`src/rtl/mem_access_stage.sv`:
```
// MEM pipeline stage: issues loads/stores on a req/ack data-memory port and
// registers the write-back fields, stalling upstream while an access is pending.
module mem_access_stage #(
   parameter int unsigned TIMEOUT_CYCLES = 16
) (
   input  logic        clk_i,
   input  logic        rst_i,
   input  logic [31:0] pc_next4_i,
   input  logic [63:0] ex_res_i,
   input  logic [63:0] rr_data2_i,
   input  logic [4:0]  rd_i,
   input  logic        regwrite_i,
   input  logic        memread_i,
   input  logic        memwrite_i,
   input  logic        memtoreg_i,
   input  logic        jump_i,
   input  logic [1:0]  size_i,
   input  logic        unsigned_i,
   output logic        dmem_req_o,
   output logic        dmem_we_o,
   output logic [63:0] dmem_addr_o,
   output logic [63:0] dmem_wdata_o,
   output logic [7:0]  dmem_be_o,
   input  logic        dmem_ack_i,
   input  logic [63:0] dmem_rdata_i,
   output logic        stall_o,
   output logic [63:0] wb_data_o,
   output logic [4:0]  rd_o,
   output logic        regwrite_o,
   output logic        valid_o,
   output logic        misalign_o,
   output logic        timeout_o
);

   localparam int unsigned CntW = (TIMEOUT_CYCLES > 1) ? $clog2(TIMEOUT_CYCLES) : 1;
   localparam logic [CntW-1:0] CntLast = CntW'(TIMEOUT_CYCLES - 1);

   typedef enum logic [0:0] {StIdle, StWait} state_e;

   state_e          state_q;
   logic [CntW-1:0] cnt_q;
   logic [2:0]      off_q;
   logic [1:0]      size_q;
   logic            uns_q;
   logic            memtoreg_q;
   logic            regwrite_q;
   logic [4:0]      rd_q;

   logic            access;
   logic            aligned;
   logic [7:0]      size_mask;
   logic [63:0]     rshift;
   logic [63:0]     load_data;

   assign access = memread_i | memwrite_i;

   always_comb begin
      case (size_i)
         2'd0:    begin aligned = 1'b1;             size_mask = 8'h01; end
         2'd1:    begin aligned = ~ex_res_i[0];     size_mask = 8'h03; end
         2'd2:    begin aligned = ~|ex_res_i[1:0];  size_mask = 8'h0F; end
         default: begin aligned = ~|ex_res_i[2:0];  size_mask = 8'hFF; end
      endcase
   end

   assign stall_o = ((state_q == StIdle) & access & aligned) |
                    ((state_q == StWait) & ~dmem_ack_i & (cnt_q != CntLast));

   // Move the addressed lane down to bit 0, then extend to 64 bits.
   always_comb begin
      rshift = dmem_rdata_i >> {off_q, 3'b000};
      case (size_q)
         2'd0:    load_data = {{56{~uns_q & rshift[7]}},  rshift[7:0]};
         2'd1:    load_data = {{48{~uns_q & rshift[15]}}, rshift[15:0]};
         2'd2:    load_data = {{32{~uns_q & rshift[31]}}, rshift[31:0]};
         default: load_data = rshift;
      endcase
   end

   always_ff @(posedge clk_i or posedge rst_i) begin
      if (rst_i) begin
         state_q      <= StIdle;
         cnt_q        <= '0;
         off_q        <= '0;
         size_q       <= '0;
         uns_q        <= 1'b0;
         memtoreg_q   <= 1'b0;
         regwrite_q   <= 1'b0;
         rd_q         <= '0;
         dmem_req_o   <= 1'b0;
         dmem_we_o    <= 1'b0;
         dmem_addr_o  <= '0;
         dmem_wdata_o <= '0;
         dmem_be_o    <= '0;
         wb_data_o    <= '0;
         rd_o         <= '0;
         regwrite_o   <= 1'b0;
         valid_o      <= 1'b0;
         misalign_o   <= 1'b0;
         timeout_o    <= 1'b0;
      end else begin
         valid_o    <= 1'b0;
         misalign_o <= 1'b0;
         timeout_o  <= 1'b0;
         case (state_q)
            StIdle: begin
               if (!access) begin
                  wb_data_o  <= jump_i ? {32'b0, pc_next4_i} : ex_res_i;
                  rd_o       <= rd_i;
                  regwrite_o <= regwrite_i;
                  valid_o    <= regwrite_i;
               end else if (!aligned) begin
                  wb_data_o  <= ex_res_i;
                  rd_o       <= rd_i;
                  regwrite_o <= 1'b0;
                  valid_o    <= 1'b1;
                  misalign_o <= 1'b1;
               end else begin
                  state_q      <= StWait;
                  cnt_q        <= '0;
                  dmem_req_o   <= 1'b1;
                  dmem_we_o    <= memwrite_i & ~memread_i;
                  dmem_addr_o  <= {ex_res_i[63:3], 3'b000};
                  dmem_wdata_o <= rr_data2_i << {ex_res_i[2:0], 3'b000};
                  dmem_be_o    <= size_mask << ex_res_i[2:0];
                  off_q        <= ex_res_i[2:0];
                  size_q       <= size_i;
                  uns_q        <= unsigned_i;
                  memtoreg_q   <= memtoreg_i;
                  regwrite_q   <= regwrite_i;
                  rd_q         <= rd_i;
                  regwrite_o   <= 1'b0;
               end
            end
            StWait: begin
               // An ack in the final counted cycle still completes normally.
               if (dmem_ack_i) begin
                  state_q    <= StIdle;
                  dmem_req_o <= 1'b0;
                  valid_o    <= 1'b1;
                  rd_o       <= rd_q;
                  regwrite_o <= regwrite_q;
                  wb_data_o  <= (!dmem_we_o && memtoreg_q) ? load_data
                                                           : {dmem_addr_o[63:3], off_q};
               end else if (cnt_q == CntLast) begin
                  state_q    <= StIdle;
                  dmem_req_o <= 1'b0;
                  valid_o    <= 1'b1;
                  timeout_o  <= 1'b1;
                  rd_o       <= rd_q;
                  regwrite_o <= 1'b0;
               end else begin
                  cnt_q <= cnt_q + CntW'(1);
               end
            end
            default: state_q <= StIdle;
         endcase
      end
   end

endmodule

```
`config.mk`:
```
export PLATFORM = asap7
export DESIGN_NAME = mem_access_stage
export DESIGN_NICKNAME = d
export VERILOG_FILES = /design/src/rtl/mem_access_stage.sv
export SDC_FILE = /design/constraint.sdc
export NUM_CORES = 1
export LEC_CHECK = 0
export BUFFER_PORTS_ARGS = -buffer_cell BUFx2_ASAP7_75t_R
export CORE_MARGIN = 3
export CORE_UTILIZATION = 45
export CORNER = WC
export CTS_BUF_LIST = BUFx4_ASAP7_75t_R BUFx8_ASAP7_75t_R
export DETAILED_ROUTE_END_ITERATION = 10
export GPL_TIMING_DRIVEN = 0
export PLACE_DENSITY = 0.78
export SLEW_MARGIN = 15
export SYNTH_ARGS = -nofsm -noshare
export SYNTH_HDL_FRONTEND = slang
export SYNTH_SLANG_ARGS = --single-unit
```
`constraint.sdc`:
```
# times in ps, capacitances in fF
create_clock -name clk_i -period 1970 [get_ports clk_i]
set_clock_uncertainty 20 [all_clocks]
set_input_delay 98.5 -clock clk_i [delete_from_list [all_inputs] [get_ports clk_i]]
set_output_delay 98.5 -clock clk_i [all_outputs]
set_load 1 [all_outputs]
```
==> implementation parameters, run 1 <==
Parameter                              Value

Status
  Run status    complete, no violations

Synth
  Main synth FF type    DFFASRHQNx1_ASAP7_75t_R
  Cell variety after synth    33
  Number of warnings reported in the yosys synthesis log    1
  Async SR Flop Fraction    100%
  Synthesized area per cell    0.124 µm²
  Post-synthesis cell count    1,868
  Netlist area before placement    232 µm²
  Post-synthesis register bit count    226
  Share of synthesized area occupied by flip-flops and latches    37.0%

Timing
  Fmax    1560 MHz
  TNS Setup    0 ps
  Remaining max-slew budget at the tightest pin    51.2%
  Worst slew pin tran    156 ps
  Final count of pins violating max slew    0
  Period utilization    32.6%
  Setup repair after global routing missed its margin    false
  Final count of hold timing violations    0
  Period minus WS final    642 ps
  Count of endpoints failing setup in the final report    0

Routing
  Average routed wire per standard cell    3.31 µm
  Post-route DRC violation count    0
  Drt initial violations    835
  Count of antenna-violating nets left after detailed routing    0
  Number of detailed-route iterations in the first pass    4
  Vias/cell    8.05
  Detailed-routing wirelength on M2    2.65 mm
  Total Wirelength    9.39 mm
  M3 routed WL    4.20 mm
  M4 routed wirelength    1.87 mm
  Vias post-DR    22,880

Final layout
  Most common cell after layout, fill and taps aside    BUFx2_ASAP7_75t_R
  Fraction of the core area covered by cells at the end of the flow    58.1%
  Number of nets in the layout    2,897
  Most frequent cells in the layout    685 x BUFx2_ASAP7_75t_R, 289 x INVx1_ASAP7_75t_R, 226 x DFFASRHQNx1_ASAP7_75t_R, 226 x TIEHIx1_ASAP7_75t_R, 189 x OA21x2_ASAP7_75t_R
  Area added between synthesis and finish    27.2%
  Fill cell instance count of the final layout    2,791
  Diodes inserted    0
  Share of layout cells above drive strength 1    46.6%

Global route
  Grt ovf    0
  Total routing resource utilization after global routing    13.0%
  Maximum number of pins on one net before global-route repair    34
  Vias in the first global route    20,235
  Global-route wire length before repair    13.2 mm

Floorplan
  Number of cell rows    83
  Starting density of the core    45.7%
  Die span in x    28.7 µm
  Top-level port count    452
  Total die area    823 µm²
  Area inside the core boundary    507 µm²
  Die Span Y    28.7 µm

Place
  Final HPWL from detailed placement    7.65 mm
  Number of buffers inserted by port buffering    443
  Routability congestion estimate    0.675

CTS
  CTS root buf    BUFx8_ASAP7_75t_R
  Clock network latency to the later pin of the worst-skew pair    127 ps
  Total number of H-tree levels    1
  CTS tree    built
  Clock transition at the registers of the reported paths    22 ps
  Post-CTS Resized    0
  CTS max path bufs    3
  # clock sinks    226
  CTS Buf Count    29

Critical path
  Required arrival time at the worst endpoint    1852 ps
  Slowest Stage Delay on Critical Path    110 ps
  Startpoint types    flop
  Endpoint type of the worst setup path    output port
  Cell breakdown of the critical path    OAI21x1 -> AOI211x1 -> AOI21x1 -> INVx1 -> BUFx2
  Worst EP arrival    524 ps
  Biggest fanout along the worst timing path    8
  Cell at the slowest stage of the critical path    DFFASRHQNx1_ASAP7_75t_R
  Kind of critical path    flop to output port

Power
  Power Density    1800 nW/µm²
  Maximum VDD drop    0.848 mV
  Static leakage power    2910 nW

Job
  Max-cap violations    0

Worst hold path
  Worst hold path type    input pin to async pin
-- cell usage after synthesis, types with 5 or more instances --
master                     n  area, µm²
AND2x2_ASAP7_75t_R        88       7.70
AND3x1_ASAP7_75t_R        59       5.16
AO211x2_ASAP7_75t_R        5       1.17
AO21x1_ASAP7_75t_R       183       16.0
AO221x1_ASAP7_75t_R       55       8.02
AO222x2_ASAP7_75t_R       16       2.80
AO22x1_ASAP7_75t_R        16       2.10
AO32x1_ASAP7_75t_R        42       4.90
AOI21x1_ASAP7_75t_R       69       8.05
BUFx2_ASAP7_75t_R        161       11.7
BUFx3_ASAP7_75t_R          6      0.525
DFFASRHQNx1_ASAP7_75t_R  226       85.7
INVx1_ASAP7_75t_R        290       12.7
NAND2x1_ASAP7_75t_R      119       10.4
NOR2x1_ASAP7_75t_R        23       2.01
OA211x2_ASAP7_75t_R      123       14.3
OA21x2_ASAP7_75t_R       189       19.3
OAI21x1_ASAP7_75t_R       35       4.08
OR2x2_ASAP7_75t_R         72       6.30
OR3x1_ASAP7_75t_R         53       4.64
OR4x1_ASAP7_75t_R         23       2.35
-- cells by family (layout without fill, tap and decap cells) --
kind of cell	after synthesis	in the layout	synth area share, %
other cells	2	229	0.0378
flops	226	226	37.0
compound gates	738	738	35.2
buf+inv	461	1041	10.9
simple gates	441	441	16.8
-- area by class of cell --
class | count | area, µm² | area share (%)
buffer | 169 | 12.5 | 4.24
tap | 166 | 4.84 | 1.64
multi-input combinational | 1179 | 121 | 40.9
tie | 229 | 10.0 | 3.40
sequential | 226 | 85.7 | 29.1
clock buffer | 46 | 7.54 | 2.56
inverter | 292 | 12.8 | 4.36
timing repair buffer | 531 | 40.4 | 13.7
clock inverter | 3 | 0.204 | 0.0693
-- state kept, by name, summed over array words and instances, names as in the netlist, 2 cells and up --
name and cells:
dmem_wdata_o 64, dmem_addr_o 61, rd_o 5, size_q 2, rd_q 5, off_q 3
cnt_q 4, dmem_be_o 8, wb_data_o 64
-- power breakdown --
part           switching [mW]  internal [mW]
clock network          0.0398         0.0573
registers              0.0148          0.143
logic                   0.140          0.131
-- final timing paths --
kind	depth (start not counted)	slack, ps	end	from
max	5	1328	stall_o	state_q$_DFF_PP0_
min	3	5	dmem_addr_o[11]$_DFFE_PP0P_	rst_i
max reg2reg	7	1344	wb_data_o[46]$_DFFE_PP0P_	off_q[0]$_DFFE_PP0P_
min reg2reg	1	62	dmem_wdata_o[20]$_DFFE_PP0P_	dmem_wdata_o[20]$_DFFE_PP0P_
max in group asynchronous	6	1716	rd_o[3]$_DFFE_PP0P_	rst_i
min in group clk_i	2	6	size_q[1]$_DFFE_PP0P_	size_i[1]
-- critical path, delay by kind of cell, from the launching register on --
| family | cells | cell delay (ps) |
|---|---|---|
| AO/OA/AOI/OAI | 3 | 161 |
| buffers and inverters | 2 | 124 |
| flip-flops | 1 | 110 |
-- routing by layer --
layer	share of wire (%)	vias to the layer above	global-route usage, %
M4	20	387	8.03
M6	0.096	0	0.0147
M1	-	7804	-
M2	28	12173	25.7
M3	45	2510	25.2
M5	7.1	6	5.33
M7	0	-	0.00676
-- through the flow --
stage                     hold WS (ps)  total power, mW  cell area [µm²]  instances  setup WS [ps]
final                             4.70            0.530              295       2841           1328
after CTS                        0.813            0.527              295       2841           1325
after global placement            62.1            0.426              279       2704            394
after detailed placement          62.4            0.429              281       2711           1363
after global routing             0.193            0.545              295       2841           1298
after floorplan                   59.0            0.344              242       2095            757
-- what timing repair did --
| item | CTS | global route |
|---|---|---|
| setup buffers | 0 | 0 |
| hold buffers | 81 | 0 |
| setup endpoints to repair | 0 | 0 |
| endpoints found under the hold margin | 104 | 0 |
Note: power is estimated with default switching activity, not from simulation.
==> run 2: changes to the inputs <==
--- a/config.mk
+++ b/config.mk
@@ -12,7 +12,7 @@
 export CTS_BUF_LIST = BUFx4_ASAP7_75t_R BUFx8_ASAP7_75t_R
 export DETAILED_ROUTE_END_ITERATION = 10
 export GPL_TIMING_DRIVEN = 0
-export PLACE_DENSITY = 0.78
+export PLACE_DENSITY = 0.81
 export SLEW_MARGIN = 15
 export SYNTH_ARGS = -nofsm -noshare
 export SYNTH_HDL_FRONTEND = slang
==> constraint.sdc (replaced) <==
# times in ps, capacitances in fF
create_clock -name clk_i -period 560 [get_ports clk_i]
set_clock_uncertainty 20 [all_clocks]
set_input_delay 28 -clock clk_i [delete_from_list [all_inputs] [get_ports clk_i]]
set_output_delay 28 -clock clk_i [all_outputs]
set_load 1 [all_outputs]
==> run 2 against run 1 <==
Net effect:
- via count increased by 12%
- highest routed layer is now M7
- critical path depth grew 3
- combinational power rose to 3.8 times the previous value
- worst hold slack worse by 1.5 ps
- global-route usage is 1.2 points higher
- the flow now finishes with violations (setup timing)
- sequential share of layout area is 2.8 points lower
- worst setup slack got worse by 1300 ps
==> implementation parameters, run 2 (same netlist as run 1, synthesis figures left out) <==
Parameter                              Value

Status
  Run status    finished with violations
  Violations in the final reports    setup timing

Critical path
  Cell breakdown of the critical path    BUFx3 -> AND2x2 -> AO21x1 -> AO32x1 -> OA211x2 -> OR5x2 -> BUFx6f -> OA21x2
  Startpoint types    flop
  Worst R2R Start    off_q[1]$_DFFE_PP0P_
  Required arrival time at the worst endpoint    655 ps (-1197 ps)
  Endpoint type of the worst setup path    flop
  Worst EP arrival    659 ps (+135 ps)
  Depth of the most critical reg-to-reg path    8 (+1)
  Reg2Reg Setup Slack    -4 ps (-1348 ps)
  Worst setup path startpoint    off_q[1]$_DFFE_PP0P_
  Biggest fanout along the worst timing path    7 (-1)
  Terminus of the critical flop-to-flop path    wb_data_o[38]$_DFFE_PP0P_
  Cell at the slowest stage of the critical path    OR5x2_ASAP7_75t_R
  Slowest Stage Delay on Critical Path    125 ps (+14 ps)
  Kind of critical path    flop to flop
  Crit path to    wb_data_o[38]$_DFFE_PP0P_

Power
  Power Density    6030 nW/µm² (+240%)
  Maximum VDD drop    3.64 mV (+330%)
  Static leakage power    3360 nW (+16%)

Routing
  Vias post-DR    25,670 (+12%)
  Average routed wire per standard cell    3.16 µm (-4.4%)
  M4 routed wirelength    2.07 mm (+11%)
  M3 routed WL    4.75 mm (+13%)
  Drt initial violations    854 (+2.3%)
  Post-route DRC violation count    0 (unchanged)
  Count of antenna-violating nets left after detailed routing    0 (unchanged)
  Total Wirelength    10.3 mm (+9.8%)
  Vias/cell    7.87 (-2.3%)
  Number of detailed-route iterations in the first pass    5 (+1)
  Detailed-routing wirelength on M2    2.78 mm (+5.1%)

Timing
  Period minus WS final    564 ps
  TNS Setup    -45.9 ps (-45.9 ps)
  Period utilization    101%
  Final count of pins violating max slew    0 (unchanged)
  Count of endpoints failing setup in the final report    27 (+27)
  Remaining max-slew budget at the tightest pin    31.0% (-20 points)
  Fmax    1770 MHz
  Final worst slack    -4.20 ps (-1332 ps)
  Worst slew pin tran    221 ps (+64.7 ps)
  Final count of hold timing violations    0 (unchanged)
  Setup repair after global routing missed its margin    true

Global route
  Grt ovf    0 (unchanged)
  Maximum number of pins on one net before global-route repair    77 (+130%)
  Vias in the first global route    22,716 (+12%)
  M4 capacity usage during global routing    7.52% (-0.51 points)
  Global routing M3 resource utilization    28.8% (+3.6 points)
  Top Usage Layer GRT    M3
  Total routing resource utilization after global routing    14.3% (+1.2 points)
  Global-route wire length before repair    14.5 mm (+9.6%)
  Grt M2 use    28.0% (+2.3 points)

Place
  Inst Count DP    2,707 (-0.15%)
  Routability congestion estimate    0.686 (+1.6%)
  Number of buffers inserted by port buffering    443 (unchanged)
  Instance area after placement    280 µm² (-0.28%)
  Final HPWL from detailed placement    7.60 mm (-0.61%)
  Worst setup timing slack at the placement stage    -46.0 ps (-1409 ps)

CTS
  Clock network latency to the later pin of the worst-skew pair    126 ps (about the same)
  Total number of H-tree levels    1 (unchanged)
  CTS root buf    BUFx8_ASAP7_75t_R
  CTS Buf Count    30 (+3.4%)
  CTS max path bufs    3 (unchanged)
  # clock sinks    226 (unchanged)
  CTS tree    built
  Clock transition at the registers of the reported paths    22 ps (about the same)

Floorplan
  Die Span Y    28.7 µm (unchanged)
  Area inside the core boundary    507 µm² (unchanged)
  Total die area    823 µm² (unchanged)
  Number of cell rows    83 (unchanged)
  Starting density of the core    45.7% (unchanged)
  Die span in x    28.7 µm (unchanged)
  Top-level port count    452 (unchanged)

Final layout
  Final standard cell area without fillers    326 µm² (+11%)
  Most common cell after layout, fill and taps aside    BUFx2_ASAP7_75t_R
  Top Registers    dmem_wdata_o: 64 flops, wb_data_o: 64 flops, dmem_addr_o: 61 flops
  Multi-input combinational cell area    121 µm² (+0.22%)
  Register area    85.7 µm² (unchanged)
  Diodes inserted    0 (unchanged)
  Number of nets in the layout    3,314 (+14%)
  Share of layout cells above drive strength 1    54.0% (+7.4 points)
  Non-filler instance count after layout    3,263 (+15%)
  Most frequent cells in the layout    1,088 x BUFx2_ASAP7_75t_R, 287 x INVx1_ASAP7_75t_R, 226 x DFFASRHQNx1_ASAP7_75t_R, 226 x TIEHIx1_ASAP7_75t_R, 189 x OA21x2_ASAP7_75t_R
  Fill cell instance count of the final layout    2,455 (-12%)
  Area added between synthesis and finish    40.9%

Job
  Max-cap violations    0 (unchanged)

Worst hold path
  Worst hold path type    input pin to flop
==> run 2: changes by cell type in the layout (fill, tap and decap cells not counted), moves of 2 or more <==
cell	delta
BUFx24_ASAP7_75t_R	+3
BUFx16f_ASAP7_75t_R	-6
BUFx3_ASAP7_75t_R	+6
BUFx6f_ASAP7_75t_R	+10
BUFx4_ASAP7_75t_R	+3
INVx1_ASAP7_75t_R	-2
BUFx2_ASAP7_75t_R	+403
==> run 2: metrics by stage <==
step | hold slack [ps] | utilization (%) | power (mW)
after floorplan | 16.4 | - | 1.20
after global placement | 47.9 | 55.0 | 1.49
after detailed placement | 35.9 | 55.2 | 1.50
after CTS | 0.0640 | 64.1 | 1.94
after global routing | 0.0356 | 64.3 | 2.02
final | 3.15 | 64.3 | 1.97
==> run 2: where the power goes <==
| group | switching [mW] | internal, mW |
|---|---|---|
| combinational | 0.529 | 0.520 |
| sequential | 0.0531 | 0.503 |
| clock | 0.143 | 0.217 |
==> run 2: repair_timing <==
action,in CTS,in global routing
hold buffers,476,5
endpoints found under the hold margin,366,5
cloned,3,0
pin swaps,5,8
setup buffers,9,9
setup endpoints to repair,102,79
gates resized for setup,24,12
==> run 2: per-layer routing <==
metal  part of all wire (%)  up-vias
M7                     0.23        -
M3                       46     3259
M6                    0.019        6
M4                       20      514
M1                        -     8643
M2                       27    13236
M5                      6.7       12
==> run 2: cell type report <==
type                    count  share of cell area, %
flip-flops and latches    226                   26.3
tie cells                 229                   3.07
clock inverters             4                 0.0849
inverters                 292                   3.99
clock buffers              51                   2.49
repair buffers            948                   21.6
multi-input cells        1179                   37.0
well taps                 166                   1.48
plain buffers             168                   3.96
==> run 2: how the worst min path moves through the flow <==
stage | start | slack (ps) | to | cells after the start
4_1_cts | regwrite_i | 0.06 | regwrite_q$_DFFE_PP0P_ | 5
3_5_place_dp | rst_i | 36 | dmem_wdata_o[56]$_DFFE_PP0P_ | 2
5_1_grt | ex_res_i[9] | 0.04 | dmem_addr_o[9]$_DFFE_PP0P_ | 5
6_report | regwrite_i | 3 | regwrite_q$_DFFE_PP0P_ | 5
3_3_place_gp | rr_data2_i[2] | 48 | dmem_wdata_o[2]$_DFFE_PP0P_ | 2
2_1_floorplan | dmem_ack_i | 16 | timeout_o$_DFF_PP0_ | 2
==> run 2: worst max-delay path: cells and delay by family, from the launching register on <==
kind,cells,cell delay (ps)
AOI/OAI and AO/OA,4,187
and+or+nand+nor,2,155
DFF,1,97
buffers and inverters,2,91
==> run 3: changes to the inputs <==
==> constraint.sdc (replaced) <==
# times in ps, capacitances in fF
create_clock -name clk_i -period 560 [get_ports clk_i]
set_clock_uncertainty 20 [all_clocks]
set_input_delay 112 -clock clk_i [delete_from_list [all_inputs] [get_ports clk_i]]
set_output_delay 112 -clock clk_i [all_outputs]
set_load 1 [all_outputs]
==> run 3 against run 2 <==
Net effect:
- the flow still finishes with violations (setup timing)
- final cell count shrank 13%
- combinational power decreased by 7%
- routed wire length decreased by 8.3%
- core utilization decreased by 6.0 points
- largest cell class unchanged
- global-route usage shrank 1.2 points
- register-to-register slack hardly changed
- sequential share of layout area up 2.7 points
- sequential power is essentially flat
==> implementation parameters, run 3 (same netlist as run 1, synthesis figures left out) <==
Parameter                              Value

CTS
  CTS Buf Count    30 (unchanged)
  CTS root buf    BUFx8_ASAP7_75t_R
  Clock network latency to the later pin of the worst-skew pair    125 ps (about the same)
  Total number of H-tree levels    1 (unchanged)
  CTS max path bufs    3 (unchanged)
  Clock transition at the registers of the reported paths    22 ps (about the same)
  CTS tree    built
  # clock sinks    226 (unchanged)

Final layout
  Non-filler instance count after layout    2,846 (-13%)
  Most frequent cells in the layout    665 x BUFx2_ASAP7_75t_R, 287 x INVx1_ASAP7_75t_R, 226 x DFFASRHQNx1_ASAP7_75t_R, 226 x TIEHIx1_ASAP7_75t_R, 189 x OA21x2_ASAP7_75t_R
  Most common cell after layout, fill and taps aside    BUFx2_ASAP7_75t_R
  Area added between synthesis and finish    27.8%
  Diodes inserted    0 (unchanged)
  Number of nets in the layout    2,897 (-13%)
  Top Registers    dmem_wdata_o: 64 flops, wb_data_o: 64 flops, dmem_addr_o: 61 flops
  Share of layout cells above drive strength 1    46.9% (-7.2 points)
  Final standard cell area without fillers    296 µm² (-9.3%)

Floorplan
  Top-level port count    452 (unchanged)
  Die Span Y    28.7 µm (unchanged)
  Die span in x    28.7 µm (unchanged)
  Number of cell rows    83 (unchanged)
  Total die area    823 µm² (unchanged)
  Area inside the core boundary    507 µm² (unchanged)
  Starting density of the core    45.7% (unchanged)

Routing
  Vias/cell    8.14 (+3.5%)
  Drt initial violations    901 (+5.5%)
  Average routed wire per standard cell    3.33 µm (+5.2%)
  Vias post-DR    23,162 (-9.8%)
  Number of detailed-route iterations in the first pass    4 (-1)
  Count of antenna-violating nets left after detailed routing    0 (unchanged)
  Total Wirelength    9.46 mm (-8.3%)
  Post-route DRC violation count    0 (unchanged)

Timing
  Setup repair after global routing missed its margin    true
  Fmax    1770 MHz (-0.15%)
  Remaining max-slew budget at the tightest pin    45.5% (+14 points)
  Final count of pins violating max slew    0 (unchanged)
  Period minus WS final    565 ps (+0.833 ps)
  Hold slack    6.09 ps (+2.94 ps)
  Worst slew pin tran    175 ps (-46.4 ps)
  Final worst slack    -5.04 ps (-0.833 ps)
  Count of endpoints failing setup in the final report    24 (-11%)
  Final count of hold timing violations    0 (unchanged)
  Period utilization    101% (+0.15 points)

Critical path
  Cell breakdown of the critical path    BUFx3 -> AND2x2 -> AO21x1 -> AO32x1 -> OA211x2 -> OR5x2 -> BUFx6f -> OA21x2
  Cell type group with the largest total delay on the critical path    compound AO/OA/AOI/OAI gates
  Worst EP arrival    659 ps (about the same)
  Slowest Stage Delay on Critical Path    123 ps (-2 ps)
  Biggest fanout along the worst timing path    7 (unchanged)
  Kind of critical path    flop to flop
  Startpoint types    flop
  Required arrival time at the worst endpoint    654 ps (about the same)
  Cell at the slowest stage of the critical path    OR5x2_ASAP7_75t_R
  Endpoint type of the worst setup path    flop
  Number of buffer and inverter instances along the worst setup path    2 (unchanged)

Place
  Inst Count DP    2,707 (unchanged)
  Instance area after placement    280 µm² (unchanged)
  Worst setup timing slack at the placement stage    -65.5 ps (-19.5 ps)
  Routability congestion estimate    0.686 (unchanged)
  Number of buffers inserted by port buffering    443 (unchanged)
  Final HPWL from detailed placement    7.60 mm (unchanged)

Power
  Maximum VDD drop    3.46 mV (-4.9%)
  Static leakage power    2960 nW (-12%)
  Final total power    1.89 mW (-3.9%)
  Power Density    6390 nW/µm² (+5.9%)

Global route
  Vias in the first global route    19,878 (-12%)
  Grt M2 use    26.6% (-1.4 points)
  Top Usage Layer GRT    M2
  M4 capacity usage during global routing    7.57% (+0.051 points)
  Global-route wire length before repair    13.1 mm (-9.3%)
  Maximum number of pins on one net before global-route repair    77 (unchanged)
  Grt ovf    0 (unchanged)
  Global routing M3 resource utilization    25.0% (-3.8 points)
  Total routing resource utilization after global routing    13.0% (-1.2 points)

Status
  Violations in the final reports    setup timing
  Run status    finished with violations

Worst hold path
  Worst hold path type    input pin to flop

Job
  Max-cap violations    0 (unchanged)
-- run 3: cell types whose count changed in the layout (fill, tap and decap cells not counted), sizes merged --
| cell | delta |
|---|---|
| BUF | -417 |
-- run 3: worst paths after layout --
| path | start | to | slack, ps | depth (start not counted) |
|---|---|---|---|---|
| min in group asynchronous | rst_i | dmem_wdata_o[48]$_DFFE_PP0P_ | 14 | 3 |
| min reg2reg | dmem_wdata_o[24]$_DFFE_PP0P_ | dmem_wdata_o[24]$_DFFE_PP0P_ | 62 | 1 |
| max in group asynchronous | rst_i | wb_data_o[62]$_DFFE_PP0P_ | 266 | 5 |
| min | rr_data2_i[0] | dmem_wdata_o[0]$_DFFE_PP0P_ | 6 | 2 |
| max | off_q[1]$_DFFE_PP0P_ | wb_data_o[38]$_DFFE_PP0P_ | -5 | 8 |
| max reg2reg | off_q[1]$_DFFE_PP0P_ | wb_data_o[38]$_DFFE_PP0P_ | -5 | 8 |
-- run 3: layout make-up --
| cell class | count | area (µm²) |
|---|---|---|
| inverters | 292 | 13.0 |
| multi-input cells | 1179 | 121 |
| fillers | 2696 | 211 |
| plain buffers | 168 | 13.0 |
| flip-flops and latches | 226 | 85.7 |
| clock inverters | 4 | 0.277 |
| tie cells | 229 | 10.0 |
| repair buffers | 531 | 40.2 |
| well taps | 166 | 4.84 |
| clock buffers | 51 | 8.12 |
-- run 3: power by group --
| group | internal, mW | switching, mW |
|---|---|---|
| sequential | 0.503 | 0.0509 |
| combinational | 0.475 | 0.502 |
| clock | 0.217 | 0.141 |
-- run 3: layer usage --
metal / wire [µm] / vias to the layer above / share of wire [%]
M1: - / 7809 / -
M5: 615 / 6 / 6.5
M6: 4 / 2 / 0.042
M7: 0 / - / 0
M3: 4230 / 2791 / 45
M2: 2720 / 12130 / 29
M4: 1900 / 424 / 20
-- run 3: timing repair --
item,in CTS,in global routing
endpoints found under the setup margin,102,86
gates resized for setup,22,20
hold buffers,34,28
pin swaps,6,6
cloned,3,0
endpoints found under the hold margin,63,28
setup buffers,14,6
-- run 3: stage by stage --
| stage | util [%] | TNS, ps |
|---|---|---|
| after floorplan | - | 0 |
| after global placement | 55.0 | -20103 |
| after detailed placement | 55.2 | -5489 |
| after CTS | 57.8 | 0 |
| after global routing | 58.4 | -138 |
| final | 58.4 | -44.0 |
